This design was run with modified .lib files in place of the original ASAP7 PDK's. Gate delays, capacitances and power were changed (see the excerpt below), so these are not the results of the original ASAP7. The PDK's .lef, .gds and wire RC files are unchanged.

[src/rtl/apb4_requester.sv]
// apb4_requester: single-outstanding valid/ready command to APB4 initiator with PREADY watchdog.
module apb4_requester #(
  parameter int PADDR_SIZE = 4,
  parameter int PDATA_SIZE = 8,
  parameter int TIMEOUT    = 16
) (
  input  logic                    PCLK,
  input  logic                    PRESET,
  input  logic                    cmd_valid,
  output logic                    cmd_ready,
  input  logic [PADDR_SIZE-1:0]   cmd_addr,
  input  logic                    cmd_write,
  input  logic [PDATA_SIZE-1:0]   cmd_wdata,
  input  logic [PDATA_SIZE/8-1:0] cmd_strb,
  output logic                    rsp_valid,
  input  logic                    rsp_ready,
  output logic [PDATA_SIZE-1:0]   rsp_rdata,
  output logic                    rsp_err,
  output logic                    rsp_timeout,
  output logic                    PSEL,
  output logic                    PENABLE,
  output logic [PADDR_SIZE-1:0]   PADDR,
  output logic                    PWRITE,
  output logic [PDATA_SIZE/8-1:0] PSTRB,
  output logic [PDATA_SIZE-1:0]   PWDATA,
  input  logic [PDATA_SIZE-1:0]   PRDATA,
  input  logic                    PREADY,
  input  logic                    PSLVERR
);
  localparam int CW = TIMEOUT > 0 ? $clog2(TIMEOUT + 1) : 1;
  typedef enum logic [1:0] {IDLE, SETUP, ACCESS, RESP} state_t;
  state_t state, state_n;
  logic [CW-1:0] cnt;
  logic expire, done;
  // cnt holds the number of stalled ACCESS cycles already seen, so this cycle is the TIMEOUT-th
  assign expire = (TIMEOUT != 0) && (32'(cnt) == 32'(TIMEOUT - 1)) && !PREADY;
  assign done = (state == ACCESS) && (PREADY || expire);
  assign cmd_ready = (state == IDLE) && !PRESET;
  assign rsp_valid = state == RESP;
  assign PSEL = (state == SETUP) || (state == ACCESS);
  assign PENABLE = state == ACCESS;
  always_comb begin
    state_n = state;
    case (state)
      IDLE:    state_n = cmd_valid ? SETUP : IDLE;
      SETUP:   state_n = ACCESS;
      ACCESS:  state_n = done ? RESP : ACCESS;
      default: state_n = rsp_ready ? IDLE : RESP;
    endcase
  end
  always_ff @(posedge PCLK) begin
    if (PRESET) begin
      state       <= IDLE;
      cnt         <= '0;
      PADDR       <= '0;
      PWRITE      <= 1'b0;
      PSTRB       <= '0;
      PWDATA      <= '0;
      rsp_rdata   <= '0;
      rsp_err     <= 1'b0;
      rsp_timeout <= 1'b0;
    end else begin
      state <= state_n;
      cnt   <= (state == ACCESS) ? cnt + 1'b1 : '0;
      if (cmd_ready && cmd_valid) begin
        PADDR  <= cmd_addr;
        PWRITE <= cmd_write;
        PSTRB  <= cmd_write ? cmd_strb : '0;
        PWDATA <= cmd_wdata;
      end
      if (done) begin
        rsp_rdata   <= (PREADY && !PWRITE) ? PRDATA : '0;
        rsp_err     <= PREADY ? PSLVERR : 1'b1;
        rsp_timeout <= !PREADY;
      end
    end
  end
endmodule

[config.mk]
export PLATFORM = asap7
export DESIGN_NAME = apb4_requester
export DESIGN_NICKNAME = d
export VERILOG_FILES = /design/src/rtl/apb4_requester.sv
export SDC_FILE = /design/constraint.sdc
export NUM_CORES = 1
export LEC_CHECK = 0
export BUFFER_PORTS_ARGS = -buffer_cell BUFx4_ASAP7_75t_R
export CORE_ASPECT_RATIO = 1.75
export CORE_UTILIZATION = 35
export CORNER = TC
export CTS_CLUSTER_DIAMETER = 20
export DETAILED_ROUTE_END_ITERATION = 10
export PLACE_DENSITY = 0.63
export SYNTH_ARGS = -nofsm -noshare
export SYNTH_HDL_FRONTEND = slang
export SYNTH_SLANG_ARGS = --single-unit
export TC_NLDM_LIB_FILES = /design/modified/asap7sc7p5t_AO_RVT_TT_nldm_211120.lib /design/modified/asap7sc7p5t_INVBUF_RVT_TT_nldm_220122.lib /design/modified/asap7sc7p5t_OA_RVT_TT_nldm_211120.lib /design/modified/asap7sc7p5t_SIMPLE_RVT_TT_nldm_211120.lib /design/modified/asap7sc7p5t_SEQ_RVT_TT_nldm_220123.lib
[constraint.sdc]
# times in ps, capacitances in fF
create_clock -name PCLK -period 260 [get_ports PCLK]
set_input_delay 65 -clock PCLK [delete_from_list [all_inputs] [get_ports PCLK]]
set_output_delay 65 -clock PCLK [all_outputs]
set_load 10 [all_outputs]
[asap7_excerpts/config.mk]
# From asap7/config.mk (excerpt)
# The design's config.mk overrides what is set with ?=.
export DONT_USE_CELLS          = *x1p*_ASAP7* *xp*_ASAP7*
export DONT_USE_CELLS          += SDF* ICG*
export PLACE_DENSITY ?= 0.60
export MIN_ROUTING_LAYER       ?= M2
export MIN_CLK_ROUTING_LAYER   ?= M4
export MAX_ROUTING_LAYER       ?= M7
[asap7_excerpts/tech.lef]
# From asap7/lef/asap7_tech_1x_201209.lef (excerpt)
LAYER M2
  TYPE ROUTING ;
  DIRECTION HORIZONTAL ;
  WIDTH 0.018 ;
  PITCH 0.045 0.036 ;
END M2
LAYER M3
  TYPE ROUTING ;
  DIRECTION VERTICAL ;
  PITCH 0.036 ;
  WIDTH 0.018 ;
END M3
LAYER M4
  TYPE ROUTING ;
  DIRECTION HORIZONTAL ;
  PITCH 0.048 ;
  WIDTH 0.024 ;
END M4
LAYER M5
  TYPE ROUTING ;
  DIRECTION VERTICAL ;
  PITCH 0.048 ;
  WIDTH 0.024 ;
END M5
LAYER M6
  TYPE ROUTING ;
  DIRECTION HORIZONTAL ;
  PITCH 0.064 ;
  WIDTH 0.032 ;
END M6
LAYER M7
  TYPE ROUTING ;
  DIRECTION VERTICAL ;
  PITCH 0.064 ;
  WIDTH 0.032 ;
  TYPE ROUTING ;
  DIRECTION VERTICAL ;
END M7
# From asap7/lef/asap7sc7p5t_28_R_1x_220121a.lef (excerpt)
SITE asap7sc7p5t
  CLASS CORE ;
  SIZE 0.054 BY 0.270 ;
END asap7sc7p5t
[asap7_excerpts/setRC.tcl]
# From asap7/setRC.tcl (excerpt)
# Resistance in kohm and capacitance in fF, per um of wire. Final timing uses extracted values instead.
set_layer_rc -layer M2 -resistance 4.62311E-02 -capacitance 1.84542E-01
set_layer_rc -layer M3 -resistance 3.63251E-02 -capacitance 1.53955E-01
set_layer_rc -layer M4 -resistance 2.03083E-02 -capacitance 1.89434E-01
set_layer_rc -layer M5 -resistance 1.93005E-02 -capacitance 1.71593E-01
set_layer_rc -layer M6 -resistance 1.18619E-02 -capacitance 1.76146E-01
set_layer_rc -layer M7 -resistance 1.25311E-02 -capacitance 1.47030E-01
set_wire_rc -signal -resistance 3.23151E-02 -capacitance 1.73323E-01
set_wire_rc -clock -resistance 5.13971E-02 -capacitance 1.44549E-01
[asap7_excerpts/modified/cells.lib]
/* modified .lib (not the original values) */
/* Excerpt of the modified library that the flow read. Cells: for some kinds of gate, the type with
   the most total area after synthesis (run 1). It also covers part of the worst setup path after
   synthesis (run 1). Delay tables are given for some arcs of that path, cut to the rows and columns
   near its slews and loads. The other tables are samples, cut to their first index points. Units
   and nominal conditions, the same in each file, are given once. Everything else is left out. */
/* /design/modified/asap7sc7p5t_AO_RVT_TT_nldm_211120.lib (modified) */
library (asap7sc7p5t_AO_RVT_TT_nldm_211120) {
  delay_model : table_lookup;
  capacitive_load_unit (1,ff);
  leakage_power_unit : "1pW";
  time_unit : "1ps";
  voltage_unit : "1V";
  nom_voltage : 0.7;
  lu_table_template (delay_template_7x7_x1) {
    variable_1 : input_net_transition;
    variable_2 : total_output_net_capacitance;
  }
  power_lut_template (power_template_7x7_x1) {
    variable_1 : input_transition_time;
    variable_2 : total_output_net_capacitance;
  }
  cell (AO32x1_ASAP7_75t_R) {
    area : 0.11664;
    leakage_power () {
      value : 146.306;
    }
    pin (Y) {
      direction : output;
      function : "(A1 * A2 * A3) + (B1 * B2)";
      timing () {
        related_pin : "A1";
        timing_sense : positive_unate;
        timing_type : combinational;
        cell_rise (delay_template_7x7_x1) {
          index_1 ("5, 10");
          index_2 ("0.72, 1.44, 2.88");
          values ( \
            "16.091, 18.7597, 23.4356", \
            "17.0314, 19.7392, 24.4133" \
          );
        }
      }
      internal_power () {
        related_pin : "B2";
        when : "(!A1 * !A2 * !A3 * B1)";
        rise_power (power_template_7x7_x1) {
          index_1 ("5, 10");
          index_2 ("0.72, 1.44");
          values ( \
            "0.0955417, 0.0990069", \
            "0.0931944, 0.0966196" \
          );
        }
      }
    }
    pin (A1) {
      direction : input;
      capacitance : 0.688287;
      rise_capacitance : 0.68296;
      fall_capacitance : 0.688287;
    }
    pin (A2) {
      direction : input;
      capacitance : 0.571115;
      rise_capacitance : 0.571115;
      fall_capacitance : 0.566059;
    }
    pin (A3) {
      direction : input;
      capacitance : 0.637498;
      rise_capacitance : 0.637498;
      fall_capacitance : 0.63164;
    }
    pin (B1) {
      direction : input;
      capacitance : 0.60698;
      rise_capacitance : 0.60698;
      fall_capacitance : 0.606961;
    }
    pin (B2) {
      direction : input;
      capacitance : 0.549552;
      rise_capacitance : 0.549552;
      fall_capacitance : 0.541799;
    }
  }
}
/* /design/modified/asap7sc7p5t_INVBUF_RVT_TT_nldm_220122.lib (modified) */
library (asap7sc7p5t_INVBUF_RVT_TT_nldm_211120) {
  lu_table_template (delay_template_7x7_x1) {
    variable_1 : input_net_transition;
    variable_2 : total_output_net_capacitance;
  }
  power_lut_template (power_template_7x7_x1) {
    variable_1 : input_transition_time;
    variable_2 : total_output_net_capacitance;
  }
  cell (BUFx2_ASAP7_75t_R) {
    area : 0.0729;
    leakage_power () {
      value : 278.309;
    }
    pin (Y) {
      direction : output;
      function : "A";
    }
    pin (A) {
      direction : input;
      capacitance : 0.577021;
      rise_capacitance : 0.577021;
      fall_capacitance : 0.576968;
    }
  }
  cell (BUFx6f_ASAP7_75t_R) {
    area : 0.1458;
    pin (Y) {
      direction : output;
      function : "A";
      timing () {
        related_pin : "A";
        timing_sense : positive_unate;
        timing_type : combinational;
        cell_fall (delay_template_7x7_x1) {
          index_1 ("20, 40");
          index_2 ("5.76, 11.52");
          values ( \
            "20.4266, 23.7046", \
            "25.754, 29.1459" \
          );
        }
      }
    }
    pin (A) {
      direction : input;
      capacitance : 1.2991;
      rise_capacitance : 1.29783;
      fall_capacitance : 1.2991;
    }
  }
  cell (INVx1_ASAP7_75t_R) {
    area : 0.04374;
    leakage_power () {
      value : 105.899;
    }
    pin (Y) {
      direction : output;
      function : "!A";
      timing () {
        related_pin : "A";
        timing_sense : negative_unate;
        timing_type : combinational;
        cell_rise (delay_template_7x7_x1) {
          index_1 ("5, 10");
          index_2 ("0.72, 1.44, 2.88");
          values ( \
            "4.97315, 7.0857, 11.2144", \
            "6.26354, 8.36345, 12.4653" \
          );
        }
      }
      internal_power () {
        related_pin : "A";
        rise_power (power_template_7x7_x1) {
          index_1 ("5, 10, 20");
          index_2 ("0.72, 1.44, 2.88");
          values ( \
            "0.0826717, 0.0848348, 0.0862961", \
            "0.0790412, 0.0810818, 0.0817068", \
            "0.0777682, 0.0790582, 0.0816224" \
          );
        }
      }
    }
    pin (A) {
      direction : input;
      capacitance : 0.595131;
      rise_capacitance : 0.595131;
      fall_capacitance : 0.594861;
    }
  }
}
/* /design/modified/asap7sc7p5t_OA_RVT_TT_nldm_211120.lib (modified) */
library (asap7sc7p5t_OA_RVT_TT_nldm_211120) {
  lu_table_template (delay_template_7x7_x1) {
    variable_1 : input_net_transition;
    variable_2 : total_output_net_capacitance;
  }
  cell (OA211x2_ASAP7_75t_R) {
    area : 0.11664;
    leakage_power () {
      value : 158.446;
    }
    pin (Y) {
      direction : output;
      function : "(A1 * B * C) + (A2 * B * C)";
      timing () {
        related_pin : "A1";
        timing_sense : positive_unate;
        timing_type : combinational;
        cell_rise (delay_template_7x7_x1) {
          index_1 ("5, 10, 20");
          index_2 ("1.44, 2.88, 5.76");
          values ( \
            "25.7887, 29.8929, 36.7451", \
            "27.17, 31.2792, 38.1234", \
            "30.204, 34.2985, 41.1224" \
          );
        }
      }
    }
    pin (A1) {
      direction : input;
      capacitance : 0.492973;
      rise_capacitance : 0.487954;
      fall_capacitance : 0.492973;
    }
    pin (A2) {
      direction : input;
      capacitance : 0.522077;
      rise_capacitance : 0.521818;
      fall_capacitance : 0.522077;
    }
    pin (B) {
      direction : input;
      capacitance : 0.39775;
      rise_capacitance : 0.39775;
      fall_capacitance : 0.391424;
    }
    pin (C) {
      direction : input;
      capacitance : 0.408499;
      rise_capacitance : 0.408499;
      fall_capacitance : 0.399815;
    }
  }
}
/* /design/modified/asap7sc7p5t_SIMPLE_RVT_TT_nldm_211120.lib (modified) */
library (asap7sc7p5t_SIMPLE_RVT_TT_nldm_211120) {
  lu_table_template (delay_template_7x7_x1) {
    variable_1 : input_net_transition;
    variable_2 : total_output_net_capacitance;
  }
  cell (AND2x2_ASAP7_75t_R) {
    area : 0.08748;
    leakage_power () {
      value : 296.576;
    }
    pin (Y) {
      direction : output;
      function : "(A * B)";
    }
    pin (A) {
      direction : input;
      capacitance : 0.560658;
      rise_capacitance : 0.560658;
      fall_capacitance : 0.545319;
    }
    pin (B) {
      direction : input;
      capacitance : 0.610534;
      rise_capacitance : 0.610189;
      fall_capacitance : 0.610534;
    }
  }
  cell (AND3x1_ASAP7_75t_R) {
    area : 0.08748;
    pin (Y) {
      direction : output;
      function : "(A * B * C)";
      timing () {
        related_pin : "C";
        timing_sense : positive_unate;
        timing_type : combinational;
        cell_rise (delay_template_7x7_x1) {
          index_1 ("10, 20");
          index_2 ("0.72, 1.44");
          values ( \
            "18.4561, 21.3003", \
            "19.7872, 22.6239" \
          );
        }
      }
    }
    pin (A) {
      direction : input;
      capacitance : 0.684116;
      rise_capacitance : 0.683358;
      fall_capacitance : 0.684116;
    }
    pin (B) {
      direction : input;
      capacitance : 0.641497;
      rise_capacitance : 0.641497;
      fall_capacitance : 0.627677;
    }
    pin (C) {
      direction : input;
      capacitance : 0.640656;
      rise_capacitance : 0.640656;
      fall_capacitance : 0.625561;
    }
  }
  cell (NAND2x1_ASAP7_75t_R) {
    area : 0.08748;
    leakage_power () {
      value : 147.802;
    }
    pin (Y) {
      direction : output;
      function : "(!A) + (!B)";
      timing () {
        related_pin : "B";
        timing_sense : negative_unate;
        timing_type : combinational;
        cell_rise (delay_template_7x7_x1) {
          index_1 ("10, 20, 40");
          index_2 ("0.72, 1.44");
          values ( \
            "7.72312, 10.0081", \
            "10.1144, 12.7527", \
            "13.5097, 17.1093" \
          );
        }
      }
    }
    pin (A) {
      direction : input;
      capacitance : 0.92087;
      rise_capacitance : 0.92087;
      fall_capacitance : 0.887193;
    }
    pin (B) {
      direction : input;
      capacitance : 0.921008;
      rise_capacitance : 0.919624;
      fall_capacitance : 0.921008;
    }
  }
  cell (NOR2x1_ASAP7_75t_R) {
    area : 0.08748;
    leakage_power () {
      value : 96.8341;
    }
    pin (Y) {
      direction : output;
      function : "(!A * !B)";
      timing () {
        related_pin : "A";
        timing_sense : negative_unate;
        timing_type : combinational;
        cell_rise (delay_template_7x7_x1) {
          index_1 ("5, 10, 20");
          index_2 ("0.72, 1.44, 2.88");
          values ( \
            "7.97669, 10.388, 15.1384", \
            "9.26898, 11.6994, 16.4744", \
            "11.3208, 14.0251, 18.8258" \
          );
        }
      }
    }
    pin (A) {
      direction : input;
      capacitance : 1.13154;
      rise_capacitance : 1.08903;
      fall_capacitance : 1.13154;
    }
    pin (B) {
      direction : input;
      capacitance : 1.14941;
      rise_capacitance : 1.14941;
      fall_capacitance : 1.14662;
    }
  }
  cell (OR3x1_ASAP7_75t_R) {
    area : 0.08748;
    leakage_power () {
      value : 108.665;
    }
    pin (Y) {
      direction : output;
      function : "(A) + (B) + (C)";
    }
    pin (A) {
      direction : input;
      capacitance : 0.780792;
      rise_capacitance : 0.780792;
      fall_capacitance : 0.778024;
    }
    pin (B) {
      direction : input;
      capacitance : 0.730042;
      rise_capacitance : 0.715101;
      fall_capacitance : 0.730042;
    }
    pin (C) {
      direction : input;
      capacitance : 0.730419;
      rise_capacitance : 0.714084;
      fall_capacitance : 0.730419;
    }
  }
  cell (OR4x1_ASAP7_75t_R) {
    area : 0.10206;
    pin (Y) {
      direction : output;
      function : "(A) + (B) + (C) + (D)";
      timing () {
        related_pin : "A";
        timing_sense : positive_unate;
        timing_type : combinational;
        cell_fall (delay_template_7x7_x1) {
          index_1 ("40, 80");
          index_2 ("1.44, 2.88, 5.76");
          values ( \
            "49.5693, 56.8208, 69.0915", \
            "59.39, 67.1291, 79.7648" \
          );
        }
      }
      timing () {
        related_pin : "D";
        timing_sense : positive_unate;
        timing_type : combinational;
        cell_fall (delay_template_7x7_x1) {
          index_1 ("20, 40");
          index_2 ("1.44, 2.88");
          values ( \
            "48.4272, 55.7501", \
            "52.2015, 59.4873" \
          );
        }
      }
    }
    pin (A) {
      direction : input;
      capacitance : 0.786951;
      rise_capacitance : 0.786951;
      fall_capacitance : 0.782097;
    }
    pin (B) {
      direction : input;
      capacitance : 0.728449;
      rise_capacitance : 0.714218;
      fall_capacitance : 0.728449;
    }
    pin (C) {
      direction : input;
      capacitance : 0.723066;
      rise_capacitance : 0.708878;
      fall_capacitance : 0.723066;
    }
    pin (D) {
      direction : input;
      capacitance : 0.748746;
      rise_capacitance : 0.732325;
      fall_capacitance : 0.748746;
    }
  }
  cell (XOR2x2_ASAP7_75t_R) {
    area : 0.16038;
    leakage_power () {
      value : 301.512;
    }
    pin (Y) {
      direction : output;
      function : "(A * !B) + (!A * B)";
      timing () {
        related_pin : "A";
        timing_sense : positive_unate;
        timing_type : combinational;
        when : "!B";
        cell_rise (delay_template_7x7_x1) {
          index_1 ("5, 10, 20");
          index_2 ("1.44, 2.88");
          values ( \
            "25.533, 29.8633", \
            "26.8701, 31.1975", \
            "29.3494, 33.6566" \
          );
        }
      }
    }
    pin (A) {
      direction : input;
      capacitance : 1.01292;
      rise_capacitance : 0.923062;
      fall_capacitance : 1.01292;
    }
    pin (B) {
      direction : input;
      capacitance : 1.06923;
      rise_capacitance : 1.06923;
      fall_capacitance : 1.06077;
    }
  }
}
/* /design/modified/asap7sc7p5t_SEQ_RVT_TT_nldm_220123.lib (modified) */
library (asap7sc7p5t_SEQ_RVT_TT_nldm_220123) {
  lu_table_template (delay_template_7x7) {
    variable_1 : input_net_transition;
    variable_2 : total_output_net_capacitance;
  }
  power_lut_template (passive_power_template_7x1) {
    variable_1 : input_transition_time;
  }
  cell (DFFHQNx1_ASAP7_75t_R) {
    area : 0.2916;
    leakage_power () {
      value : 399.742;
    }
    pin (QN) {
      direction : output;
      function : "IQN";
      timing () {
        related_pin : "CLK";
        timing_sense : non_unate;
        timing_type : rising_edge;
        cell_fall (delay_template_7x7) {
          index_1 ("5, 10");
          index_2 ("2.88, 5.76");
          values ( \
            "61.8921, 74.9398", \
            "63.7173, 76.7653" \
          );
        }
      }
    }
    pin (CLK) {
      direction : input;
      capacitance : 0.66463;
      rise_capacitance : 0.664254;
      fall_capacitance : 0.66463;
      internal_power () {
        when : "(!D * !QN)";
        fall_power (passive_power_template_7x1) {
          index_1 ("5, 10");
          values ( \
            "0.31561, 0.313723" \
          );
        }
      }
    }
    pin (D) {
      direction : input;
      capacitance : 0.782351;
      rise_capacitance : 0.782351;
      fall_capacitance : 0.777988;
    }
    ff (IQN,IQNN) {
      clocked_on : "CLK";
      next_state : "!D";
    }
  }
}
(results with the modified .lib)
# ---- Yosys cells after proc, flatten, opt, wreduce, memory -nomap -nowiden
# Cells that the tools add are included.
dict set report word_totals {
  regBits 31
  latch_bits 0
  mem_bits_rw 0
  mem_bits_ro 0
  input_bits 28
  word_cells 34
  n_memories 0
}
dict set report classes {
  addsub 1
  multipliers 0
  div 0
  magnitude_cmp 0
  eq_ne 4
  shifts 0
  muxes 7
  bitwise 1
  n_reduce_logical 12
}
# op n
set ops {}
lappend ops {{$mux 8} 1}
lappend ops {{$pmux 2 s3} 1}
lappend ops {{$add 5x1->5 const B} 1}
lappend ops {{$eq 5x4->1 const B} 1}
lappend ops {{$logic_and 1x1->1} 5}
lappend ops {{$eq 2x2->1 const B} 2}
lappend ops {{$mux 1} 4}
lappend ops {{$logic_not 1->1} 3}
lappend ops {{$eq 2x1->1 const B} 1}
lappend ops {{$logic_not 2->1} 1}
lappend ops {{$logic_or 1x1->1} 2}
lappend ops {{$mux 2} 1}
lappend ops {{$reduce_or 2->1} 1}
lappend ops {{$not 1->1} 1}

# ---- Longest topological paths before layout
# Gate-level depths: netlist (run 1).
dict set report logic_depth {
  depth_word 6
  mapped_depth 6
}

# ---- Worst setup path after synthesis (run 1)
# No wires, ideal clock.
dict set report synth_path {
  kind {reg2reg}
  from {register cnt[0]}
  to {register rsp_timeout}
  setup_ps 21.1
  arrival_time_ps 226.4
  required_ps 238.9
  setup_slack_ps 12.6
  stages_incl_launch_ff 6
  path_buffers 1
  period_less_slack_ps 247.4
  cell_sequence {DFFHQNx1 > OR4x1 > OR4x1 > BUFx6f > NAND2x1 > AND3x1}
}
dict set report synth_via {
  elab_chain_len 4
}
# item line_no
set synth_lines {}
lappend synth_lines {{from (decl)} 33} ;# logic [CW-1:0] cnt;
lappend synth_lines {{from (signal assigned)} 64} ;# cnt <= (state == ACCESS) ? cnt + 1'b1 : '0;
lappend synth_lines {{$eq 5x4->1} 36} ;# assign expire = (TIMEOUT != 0) && (32'(cnt) == 32'(TIMEOUT - 1)) && !PREADY;
lappend synth_lines {{$logic_and 1x1->1} 36}
lappend synth_lines {{$logic_or 1x1->1} 37} ;# assign done = (state == ACCESS) && (PREADY || expire);
lappend synth_lines {{$logic_and 1x1->1} 37}
lappend synth_lines {{to (signal assigned)} 74} ;# rsp_timeout <= !PREADY;
lappend synth_lines {{to (decl)} 19} ;# output logic rsp_timeout,
# No other way between the ends.
# A chain may end at the register's enable or synchronous reset.

# ---- Worst setup path in the final report (run 1)
dict set report layout_path {
  from {register state[1]}
  to {output port PSEL}
}
dict set report layout_via {
  elab_chain_len 2
  elab_cells_between_ends 3
  classes_between {eq/ne (2); reduce/logical (1)}
}
# item line_no
set layout_lines {}
lappend layout_lines {{from (decl)} 32} ;# state_t state, state_n;
lappend layout_lines {{from (signal assigned)} 63} ;# state <= state_n;
lappend layout_lines {{$eq 2x1->1 or $eq 2x2->1 (tied branches)} 40} ;# assign PSEL = (state == SETUP) || (state == ACCESS);
lappend layout_lines {{$logic_or 1x1->1 *} 40}
lappend layout_lines {{to (decl)} 20} ;# output logic PSEL,
# Mark *: on every way between the ends. The rest lies on a longest branch, timed or not.

# ---- Use of the excerpt's cells after synthesis (run 1)
# lib_cell n total_area_um2
set synth_cells_by_type {}
lappend synth_cells_by_type {DFFHQNx1 31 9.040}
lappend synth_cells_by_type {AO32x1 21 2.449}
lappend synth_cells_by_type {INVx1 30 1.312}
lappend synth_cells_by_type {AND2x2 14 1.225}
lappend synth_cells_by_type {AND3x1 6 0.525}
lappend synth_cells_by_type {BUFx2 7 0.510}
lappend synth_cells_by_type {XOR2x2 2 0.321}
lappend synth_cells_by_type {OR3x1 3 0.262}
lappend synth_cells_by_type {OR4x1 2 0.204}
lappend synth_cells_by_type {NAND2x1 2 0.175}
lappend synth_cells_by_type {NOR2x1 2 0.175}
lappend synth_cells_by_type {BUFx6f 1 0.146}
lappend synth_cells_by_type {OA211x2 1 0.117}
lappend synth_cells_by_type {{types not in the excerpt (7)} 8 0.991}
lappend synth_cells_by_type {{all cells} 130 17.452}

# ---- Worst setup path after synthesis (run 1), arc by arc
# No wires, ideal clock.
dict set report synth_launch {
  kind {reg2reg}
  launch_clock_arrival_ps 0.0
}
# lib_cell arc edges in_slew_ps output_load_fF arc_delay_ps t_out_ps
set synth_arcs {}
lappend synth_arcs {DFFHQNx1 {CLK -> QN} {rise -> fall} 0.0 4.23 66.2 66.2}
lappend synth_arcs {OR4x1 {A -> Y} {fall -> fall} 45.6 2.35 55.6 121.8}
lappend synth_arcs {OR4x1 {D -> Y} {fall -> fall} 28.5 2.37 54.7 176.5}
lappend synth_arcs {BUFx6f {A -> Y} {fall -> fall} 28.2 6.60 23.1 199.6}
lappend synth_arcs {NAND2x1 {B -> Y} {fall -> rise} 11.0 0.64 7.7 207.3}
lappend synth_arcs {AND3x1 {C -> Y} {rise -> rise} 12.8 0.78 19.1 226.4}
dict set report synth_capture {
  arrival_time_ps 226.4
  required_ps 238.9
  setup_slack_ps 12.6
}

(results with the modified .lib)
==> qor.yml, run 1 <==
hold_path_depth: 2
wire_per_inst_um: 1.560
synth-main-ff-cell: "DFFHQNx1"
dp_hpwl_um: 326.1
io_buffers: 55
synthCells: 130
p_seq_share_pct: 31.9
clock_skew_ps: 5.685
cts_tree: "done"
synth_area_um2: 17.45
antennaDiodeCount: 0
synth.avg_cell_area_um2: 0.1342
initial_core_util_pct: 35.92
hold_start: "rsp_ready"
place_ws_ps: 17.50
nNetsFinal: 225
wl_m4_um: 41
htree_levels: 2
syn2layout_area_growth_pct: 53.47
ys_async_sr_fraction_pct: 0
vdd_ir_drop_max_uv: 5807
cts_buffers: 5
synth-seq-cells: 31
dpl-instance-area_um2: 25.09
grt_pass1_vias: 1435
yosysMostFrequentCell: "DFFHQNx1"
crit_chain: "XOR2x2, BUFx6f"
switchingPower_mw: 0.1301
cap_violations: 0
grt_usage_pct: 6.459
cp_max_fo: 3
clkSinkCount: 31
ff2ff_path_depth: 7
combPwrFrac_pct: 34.1
synth_top_area_share_pct: 51.80
drive_above_1_share_pct: 49.49
ys_top_cells_by_count: "31 x DFFHQNx1, 30 x INVx1, 21 x AO32x1"
relSlewSlack_pct: 72.95
num_vias: 1429
arrival_ps: 194
endpoint_kind: "output pin"
p_sw_share_pct: 48.15
gp_congestion: 0.5475
tns_ps: 0
holdPathEnd: "state[1]"
yosys.area.top_type: "DFFHQNx1"
drt-initial-drc-count: 20
ys_types: 20
worst_r2r_endpoint: "rsp_timeout"
crit_path_top_delay_cell: "DFFHQNx2"
die_w_um: 7.337
clockPowerShare_pct: 33.9
wl_m2_um: 133
overflow: 0
grt_pass1_wl_um: 648
cts_buffer_depth: 2
row_count: 34
fin_area_um2: 26.78
p_per_area_mw_per_mm2: 10090
status: "finished clean"
max_stage_delay_ps: 77
rsz0062_at_grt: "true"
ant_nets: 0
hold_ws_ps: 20.64
r2r_start: "state[1]"
yosysSeqAreaShare_pct: 51.80
first_pass_iters: 2
ff2ff_setup_slack_ps: 13
leakage_nw: 50.12
wl_um: 415
timing.final.ws_setup_ps: 1.155
crit_required_ps: 195
clk_latency_ps: 49
final_util_pct: 55.13
path_clk_slew_ps: 36
io_pins: 56
via_per_inst: 5.372
hp-class: "input port to flip-flop"
critPathKind: "flip-flop to output pin"
synth_nets: 158
layout_min_cycle_time_ps: 258.8
hold_viol: 0
drv_slew: 0
setup_viol_count_final: 0
drc: 0
grt_max_degree: 27
start_kind: "flip-flop"
die-area_um2: 83.20
design.core.area_um2: 48.58
dr_wl_m3_um: 216
ys_warn_count: 1
netlist_top_cells_area: "DFFHQNx1 52%, AO32x1 14%, INVx1 7.5%"
die_y_um: 11.34
internal_power_mw: 0.1400
tightest_slew_ps: 86.58
cts_root_buf: "BUFx2"
post-route-period-util_pct: 99.56
fmax_ghz: 3.863
## repair_timing
action / 4_1_cts / 5_1_grt
setup endpoints to repair: 4 / 4
pin swaps: 0 / 2
hold endpoints to repair: 0 / 0
setup buffers: 3 / 2
hold buffers: 0 / 0
resized for setup: 9 / 5
## how the worst max path moves through the flow
stage	to	slack, ps	from
4_1_cts	PSEL	-2	state[1]
5_1_grt	PSEL	-6	state[1]
3_3_place_gp	rsp_timeout	20	cnt[3]
2_1_floorplan	rsp_timeout	13	cnt[0]
6_report	PSEL	1	state[1]
3_5_place_dp	rsp_timeout	17	cnt[3]
## cell families after synthesis
family	Yosys count	share of synthesized area, %
compound gates	26	17.38
simple gates	32	16.79
flops	31	51.80
xor+xnor	3	2.757
buf+inv	38	11.28
## power groups by stage
stage | registers, mW | clock network [mW] | logic, mW
after global placement | 0.0902 | 0 | 0.0834
after CTS | 0.0864 | 0.0927 | 0.0890
after global routing | 0.0867 | 0.0964 | 0.0951
final | 0.0863 | 0.0917 | 0.0922
after detailed placement | 0.0903 | 0 | 0.0841
after floorplan | 0.0888 | 0 | 0.0583
## final cells by class
cell class	count	area [um^2]
clock buffer	5	0.3645
clock inverter	3	0.3208
fill	287	21.80
inverter	30	1.341
multi-input combinational	61	6.619
sequential	31	9.054
tap	68	1.983
timing repair buffer	68	7.100
## per-layer routing
layer	global-route usage, %	part of all wire [%]
M2	11.30	32
M3	13.26	52
M4	3.864	9.9
M5	3.174	5.5
M6	0	0
M7	0	0
## registers in the layout (all words and copies together) (netlist names)
register     count
rsp_err          1
cnt              5
PWRITE           1
PSTRB            1
PWDATA           8
rsp_timeout      1
PADDR            4
state            2
rsp_rdata        8
## worst max-delay path: cells and delay by family (launching register included)
family | cells | cell delay (ps)
buffers and inverters | 1 | 20
flip-flops | 1 | 77
XOR/XNOR | 1 | 47
## per-stage QoR
step,cells,total power [mW]
after floorplan,130,0.1471
after global placement,253,0.1736
after detailed placement,253,0.1743
after CTS,264,0.2681
after global routing,266,0.2783
final,266,0.2701
## layout by cell type (no fill, tap or decap)
cell type  synthesis  final
AO32x1            21     21
BUFx12f            0      1
INVx6              0      2
INVx3              0      1
BUFx6f             1      4
AO21x1             1      1
AND2x2            14     13
XNOR2x2            1      1
AO33x2             1      1
AND2x4             0      1
AND3x1             6      5
AND4x1             2      2
NAND2x1            2      2
OR3x1              3      3
OAI21x1            1      1
DFFHQNx2           0      1
OA211x2            1      1
OR4x1              2      2
BUFx4              0     51
NOR2x1             2      2
AOI21x1            1      1
BUFx3              0     12
XOR2x2             2      2
BUFx2              7      5
INVx1             30     29
DFFHQNx1          31     30
NAND3x1            1      1
AND3x4             0      1
INVx4              0      1
(Power assumes the default switching activity.)
==> inputs of run 2 (changes only) <==
ABC_AREA = 1   (was not set)
CTS_CLUSTER_DIAMETER = 50   (was 20)
PLACE_DENSITY = 0.62   (was 0.63)
(results with the modified .lib)
==> qor.yml, run 2 <==
layout_common_cells: "52 x BUFx4, 38 x INVx1, 31 x DFFHQNx1, 15 x NAND2x1"
ff2ff_path_depth: 7  # unchanged
first_pass_iters: 2  # unchanged
leakage_nw: 47.22  # -5.8%
drv_slew: 0  # unchanged
yosysMostFrequentCell: "INVx1"
overflow: 0  # unchanged
endpoint_kind: "output pin"
clk_latency_ps: 46  # -4 ps
dp_hpwl_um: 338.8  # +3.9%
synth.avg_cell_area_um2: 0.1291  # -3.8%
r2r_start: "state[0]"
status: "finished clean"
fin_cells: 285  # +7.1%
p_per_area_mw_per_mm2: 11000  # +9.1%
layout_min_cycle_time_ps: 252.9  # -5.976 ps
grt_pass1_vias: 1556  # +8.4%
cts_buffers: 5  # unchanged
crit_required_ps: 195  # about the same
regArea_um2: 9.040  # -0.16%
hold_viol: 0  # unchanged
hold_start: "cmd_strb"
tightest_slew_ps: 51.75  # -34.82 ps
vdd_ir_drop_max_uv: 4678  # -19%
fmax_ghz: 3.955  # +2.4%
critPathKind: "flip-flop to output pin"
critPathLaunch: "state[1]"
path_clk_slew_ps: 31  # -5 ps
postCtsHoldBufs: 0  # unchanged
arrival_ps: 188  # -6 ps
initial_core_util_pct: 36.06  # +0.13 points
wl_um: 411  # -0.96%
grt_usage_pct: 5.841  # -0.62 points
htree_levels: 2  # unchanged
yosys.area.top_type: "DFFHQNx1"
synth_area_um2: 19.49  # +12%
cts_root_buf: "BUFx2"
gp_congestion: 0.5695  # +4.0%
relSlewSlack_pct: 83.83  # +11 points
via_per_inst: 5.056  # -5.9%
rsz0062_at_grt: "false"
drc: 0  # unchanged
io_buffers: 55  # unchanged
design.core.area_um2: 54.06  # +11%
nFillCells: 303  # +5.6%
synthCells: 151  # +16%
grt_pass1_wl_um: 680  # +4.9%
antennaDiodeCount: 0  # unchanged
ys_async_sr_fraction_pct: 0  # unchanged
cts_tree: "done"
cp_max_fo: 5  # +2
clock_skew_ps: 4.068  # -1.617 ps
yosysSeqAreaShare_pct: 46.37  # -5.4 points
die_y_um: 11.87  # +4.7%
die-area_um2: 90.71  # +9.0%
synth_nets: 179  # +13%
layout_commonest_cell: "BUFx4"
start_kind: "flip-flop"
clkSinkCount: 31  # unchanged
synth_top_area_share_pct: 46.37  # -5.4 points
ys_top_cells_by_count: "38 x INVx1, 31 x DFFHQNx1, 15 x NAND2x1"
p_total_mw: 0.3053  # +13%
wl_m4_um: 51  # +24%
endpoint: "cmd_ready"
ant_nets: 0  # unchanged
tns_ps: 0  # unchanged
wire_per_inst_um: 1.442  # -7.6%
drive_above_1_share_pct: 37.56  # -12 points
die_w_um: 7.641  # +4.1%
io_pins: 56  # unchanged
synth-main-ff-cell: "DFFHQNx1"
netlist_top_cells_area: "DFFHQNx1 46%, INVx1 8.5%, AO32x1 7.2%"
dr_wl_m3_um: 204  # -5.6%
dp.cells: 277  # +9.5%
post-route-period-util_pct: 97.26  # -2.3 points
num_vias: 1441  # +0.84%
ys_types: 26  # +30%
multiInputGateArea_um2: 7.815  # +18%
hold_ws_ps: 33.28  # +12.64 ps
worst_r2r_endpoint: "rsp_rdata[2]"
wl_m2_um: 139  # +4.5%
grt_max_degree: 15  # -44%
synth-seq-cells: 31  # unchanged
setup_viol_count_final: 0  # unchanged
syn2layout_area_growth_pct: 42.34
hp-class: "input port to flip-flop"
drt-initial-drc-count: 11  # -45%
ff2ff_setup_slack_ps: 63  # +50 ps
row_count: 36  # +5.9%
cap_violations: 0  # unchanged
top_regs: "PWDATA (8), rsp_rdata (8), cnt (5)"
nNetsFinal: 241  # +7.1%
cts_buffer_depth: 2  # unchanged
ys_warn_count: 1  # unchanged
run 2: cell types whose count changed in the layout (fill, tap and decap cells not counted), sizes merged, moves of 2 or more:
cell	change
BUF	-5
AND2	-13
AOI21	+11
INV	+8
OA21	+2
NAND2	+14
OR4	-2
AND4	+6
AO32	-9
AND3	+2
NOR2	+5
run 2: worst min path at each step:
| stage | end | slack [ps] | cells past startpoint |
|---|---|---|---|
| after floorplan | rsp_err | 53 | 1 |
| after detailed placement | rsp_timeout | 56 | 1 |
| final | PSTRB | 33 | 2 |
| after global placement | rsp_err | 54 | 1 |
| after CTS | PSTRB | 32 | 2 |
| after global routing | PSTRB | 30 | 2 |
run 2: per-stage QoR:
stage / utilization (%) / area [um^2] / setup WS, ps
floorplan: - / 19.49 / 40.03
global placement: 49.76 / 26.90 / 40.30
detailed placement: 49.76 / 26.90 / 39.51
CTS: 51.19 / 27.67 / 2.767
global route: 51.32 / 27.75 / 0.1970
finish: 51.32 / 27.75 / 7.131
run 2: cells by family after synthesis:
kind of cell | after synthesis | share of synthesized area (%)
AO/OA/AOI/OAI | 30 | 18.32
AND/OR/NAND/NOR | 42 | 20.94
buffers and inverters | 47 | 13.54
XOR/XNOR | 1 | 0.8227
flip-flops | 31 | 46.37
run 2: routing by layer:
metal | GRT usage [%] | part of all wire [%] | vias to the layer above
M1 | - | - | 610
M2 | 10.03 | 34 | 720
M3 | 12.62 | 50 | 92
M4 | 3.980 | 12 | 19
M5 | 1.826 | 3.9 | 0
M6 | 0 | 0 | 0
M7 | 0 | 0 | -
run 2: timing repair:
action	CTS	global route
endpoints found under the setup margin	2	3
gates resized for setup	2	3
setup buffers	1	0
pin swaps	0	1
gates cloned	0	0
run 2: power by group:
| part | leakage, nW | internal [mW] | switching (mW) |
|---|---|---|---|
| sequential | 12.0 | 0.0860 | 0.00437 |
| clock | 1.53 | 0.0318 | 0.0591 |
| combinational | 33.7 | 0.0404 | 0.0836 |
run 2: final cells by class:
| class | count | share of cell area (%) |
|---|---|---|
| Tap cell | 72 | 7.567 |
| Multi-Input combinational cell | 73 | 28.17 |
| Timing Repair Buffer | 62 | 22.81 |
| Sequential cell | 31 | 32.58 |
| Clock inverter | 1 | 0.3153 |
| Clock buffer | 6 | 2.049 |
| Inverter | 40 | 6.516 |
run 2: critical path, cell delays in order, from the launching register on:
cell	delay (ps)
DFFHQNx1	66
BUFx3	26
AND3x1	26
BUFx6f	22
==> inputs of run 3 (changes only) <==
CELL_PAD_IN_SITES_DETAIL_PLACEMENT = 1   (was not set)
CELL_PAD_IN_SITES_GLOBAL_PLACEMENT = 2   (was not set)
CORE_UTILIZATION = 30   (was 35)
CTS_BUF_LIST = BUFx4_ASAP7_75t_R BUFx8_ASAP7_75t_R BUFx16f_ASAP7_75t_R   (was not set)
PLACE_DENSITY = 0.8   (was 0.62)
SETUP_SLACK_MARGIN = 2.0   (was not set)
(results with the modified .lib)
==> qor.yml, run 3 (synthesis results as in run 2) <==
dp_hpwl_um: 349.5  # +3.2%
grt_pass1_vias: 1435  # -7.8%
io_pins: 56  # unchanged
r2r_start: "state[0]"
fin_cells: 292  # +2.5%
antennaDiodeCount: 0  # unchanged
holdPathEnd: "PSTRB"
place_ws_ps: 41.38  # +1.872 ps
rsz0062_at_grt: "true"
row_count: 39  # +8.3%
ff2ff_setup_slack_ps: 63  # about the same
ff2ff_path_depth: 7  # unchanged
vdd_ir_drop_max_uv: 2349  # -50%
clk_latency_ps: 49  # +3 ps
critPathKind: "flip-flop to output pin"
cts_buffer_depth: 2  # unchanged
clock_skew_ps: 2.684  # -1.384 ps
die_y_um: 12.66  # +6.7%
status: "finished clean"
num_vias: 1443  # +0.14%
grt_usage_pct: 5.646  # -0.20 points
timing.final.ws_setup_ps: 9.267  # +2.135 ps
relSlewSlack_pct: 83.30  # -0.53 points
worst_r2r_endpoint: "rsp_rdata[1]"
die-area_um2: 102.5  # +13%
grt_pass1_wl_um: 717  # +5.4%
drv_slew: 0  # unchanged
hold_path_depth: 2  # unchanged
wire_per_inst_um: 1.486  # +3.1%
endpoint_kind: "output pin"
via_per_inst: 4.942  # -2.3%
overflow: 0  # unchanged
start_kind: "flip-flop"
hold_start: "cmd_strb"
cts_buffers: 5  # unchanged
drive_above_1_share_pct: 37.38  # -0.18 points
dp.cells: 283  # +2.2%
htree_levels: 2  # unchanged
crit_required_ps: 195  # about the same
nNetsFinal: 241  # unchanged
p_per_area_mw_per_mm2: 10960  # -0.37%
top_regs: "PWDATA (8), rsp_rdata (8), cnt (5)"
die_w_um: 8.093  # +5.9%
clkSinkCount: 31  # unchanged
leakage_nw: 46.74  # -1.0%
cts_root_buf: "BUFx4"
nFillCells: 447  # +48%
drc: 0  # unchanged
cap_violations: 0  # unchanged
gp_congestion: 0.5084  # -11%
final_util_pct: 43.75  # -7.6 points
grt_max_degree: 15  # unchanged
layout_commonest_cell: "BUFx4"
setup_viol_count_final: 0  # unchanged
drt-initial-drc-count: 15  # +4
tightest_slew_ps: 53.45  # +1.700 ps
cp_max_fo: 5  # unchanged
syn2layout_area_growth_pct: 42.94
arrival_ps: 186  # -2 ps
design.core.area_um2: 63.69  # +18%
hold_viol: 0  # unchanged
path_clk_slew_ps: 20  # -11 ps
io_buffers: 55  # unchanged
postCtsHoldBufs: 0  # unchanged
ant_nets: 0  # unchanged
cts_tree: "done"
tns_ps: 0  # unchanged
layout_common_cells: "58 x BUFx4, 39 x INVx1, 31 x DFFHQNx1, 15 x NAND2x1"
initial_core_util_pct: 30.61  # -5.4 points
layout_min_cycle_time_ps: 250.7  # -2.135 ps
first_pass_iters: 3  # +1
hp-class: "input port to flip-flop"
fmax_ghz: 3.988  # +0.85%
post-route-period-util_pct: 96.44  # -0.82 points
wl_um: 434  # +5.6%
-- run 3: repair_timing --
item                                    4_1_cts  5_1_grt
resized for setup                             0        2
pin swaps                                     0        0
setup buffers                                 1        0
endpoints found under the setup margin        1        2
-- run 3: power by group --
group	switching (mW)	leakage (nW)	internal (mW)
Clock	0.0604	1.48	0.0316
Sequential	0.00414	12.0	0.0863
Combinational	0.0833	33.3	0.0395
Total	0.148	46.7	0.157
-- run 3: area by class of cell --
| class | instances | area (um^2) | area share, % |
|---|---|---|---|
| Sequential cell | 31 | 9.040 | 32.44 |
| Multi-Input combinational cell | 73 | 7.815 | 28.05 |
| Timing Repair Buffer | 62 | 6.255 | 22.45 |
| Tap cell | 78 | 2.274 | 8.163 |
| Inverter | 40 | 1.808 | 6.489 |
| Clock buffer | 5 | 0.5103 | 1.832 |
| Clock inverter | 3 | 0.1604 | 0.5756 |
-- run 3: critical path, stage by stage (launching register included) --
cell	delay [ps]
DFFHQNx1	61
BUFx3	26
AND3x1	25
BUFx4f	24
-- run 3: through the flow --
stage	hold WS, ps	power, mW	instance area [um^2]
floorplan	52.64	0.1841	19.49
global route	32.77	0.3182	27.86
finish	34.74	0.3054	27.86
global placement	54.34	0.2161	27.08
detailed placement	54.51	0.2164	27.08
CTS	33.83	0.3088	27.83
-- run 3: routing by layer --
| layer | global-route usage (%) | vias up | wire (um) |
|---|---|---|---|
| M7 | 0 | - | 0 |
| M2 | 10.73 | 738 | 157 |
| M5 | 2.323 | 0 | 14 |
| M3 | 11.30 | 75 | 215 |
| M6 | 0 | 0 | 0 |
| M4 | 3.401 | 19 | 47 |
| M1 | - | 611 | - |
-- run 3: worst max path at each step --
stage                     depth (start not counted)  slack [ps]     start        end
after floorplan                                   1          40  state[0]       PSEL
after global placement                            4          41    PRESET  cmd_ready
after detailed placement                          4          41    PRESET  cmd_ready
after CTS                                         3           3  state[1]  cmd_ready
after global routing                              3           1  state[1]  cmd_ready
final                                             3           9  state[1]  cmd_ready
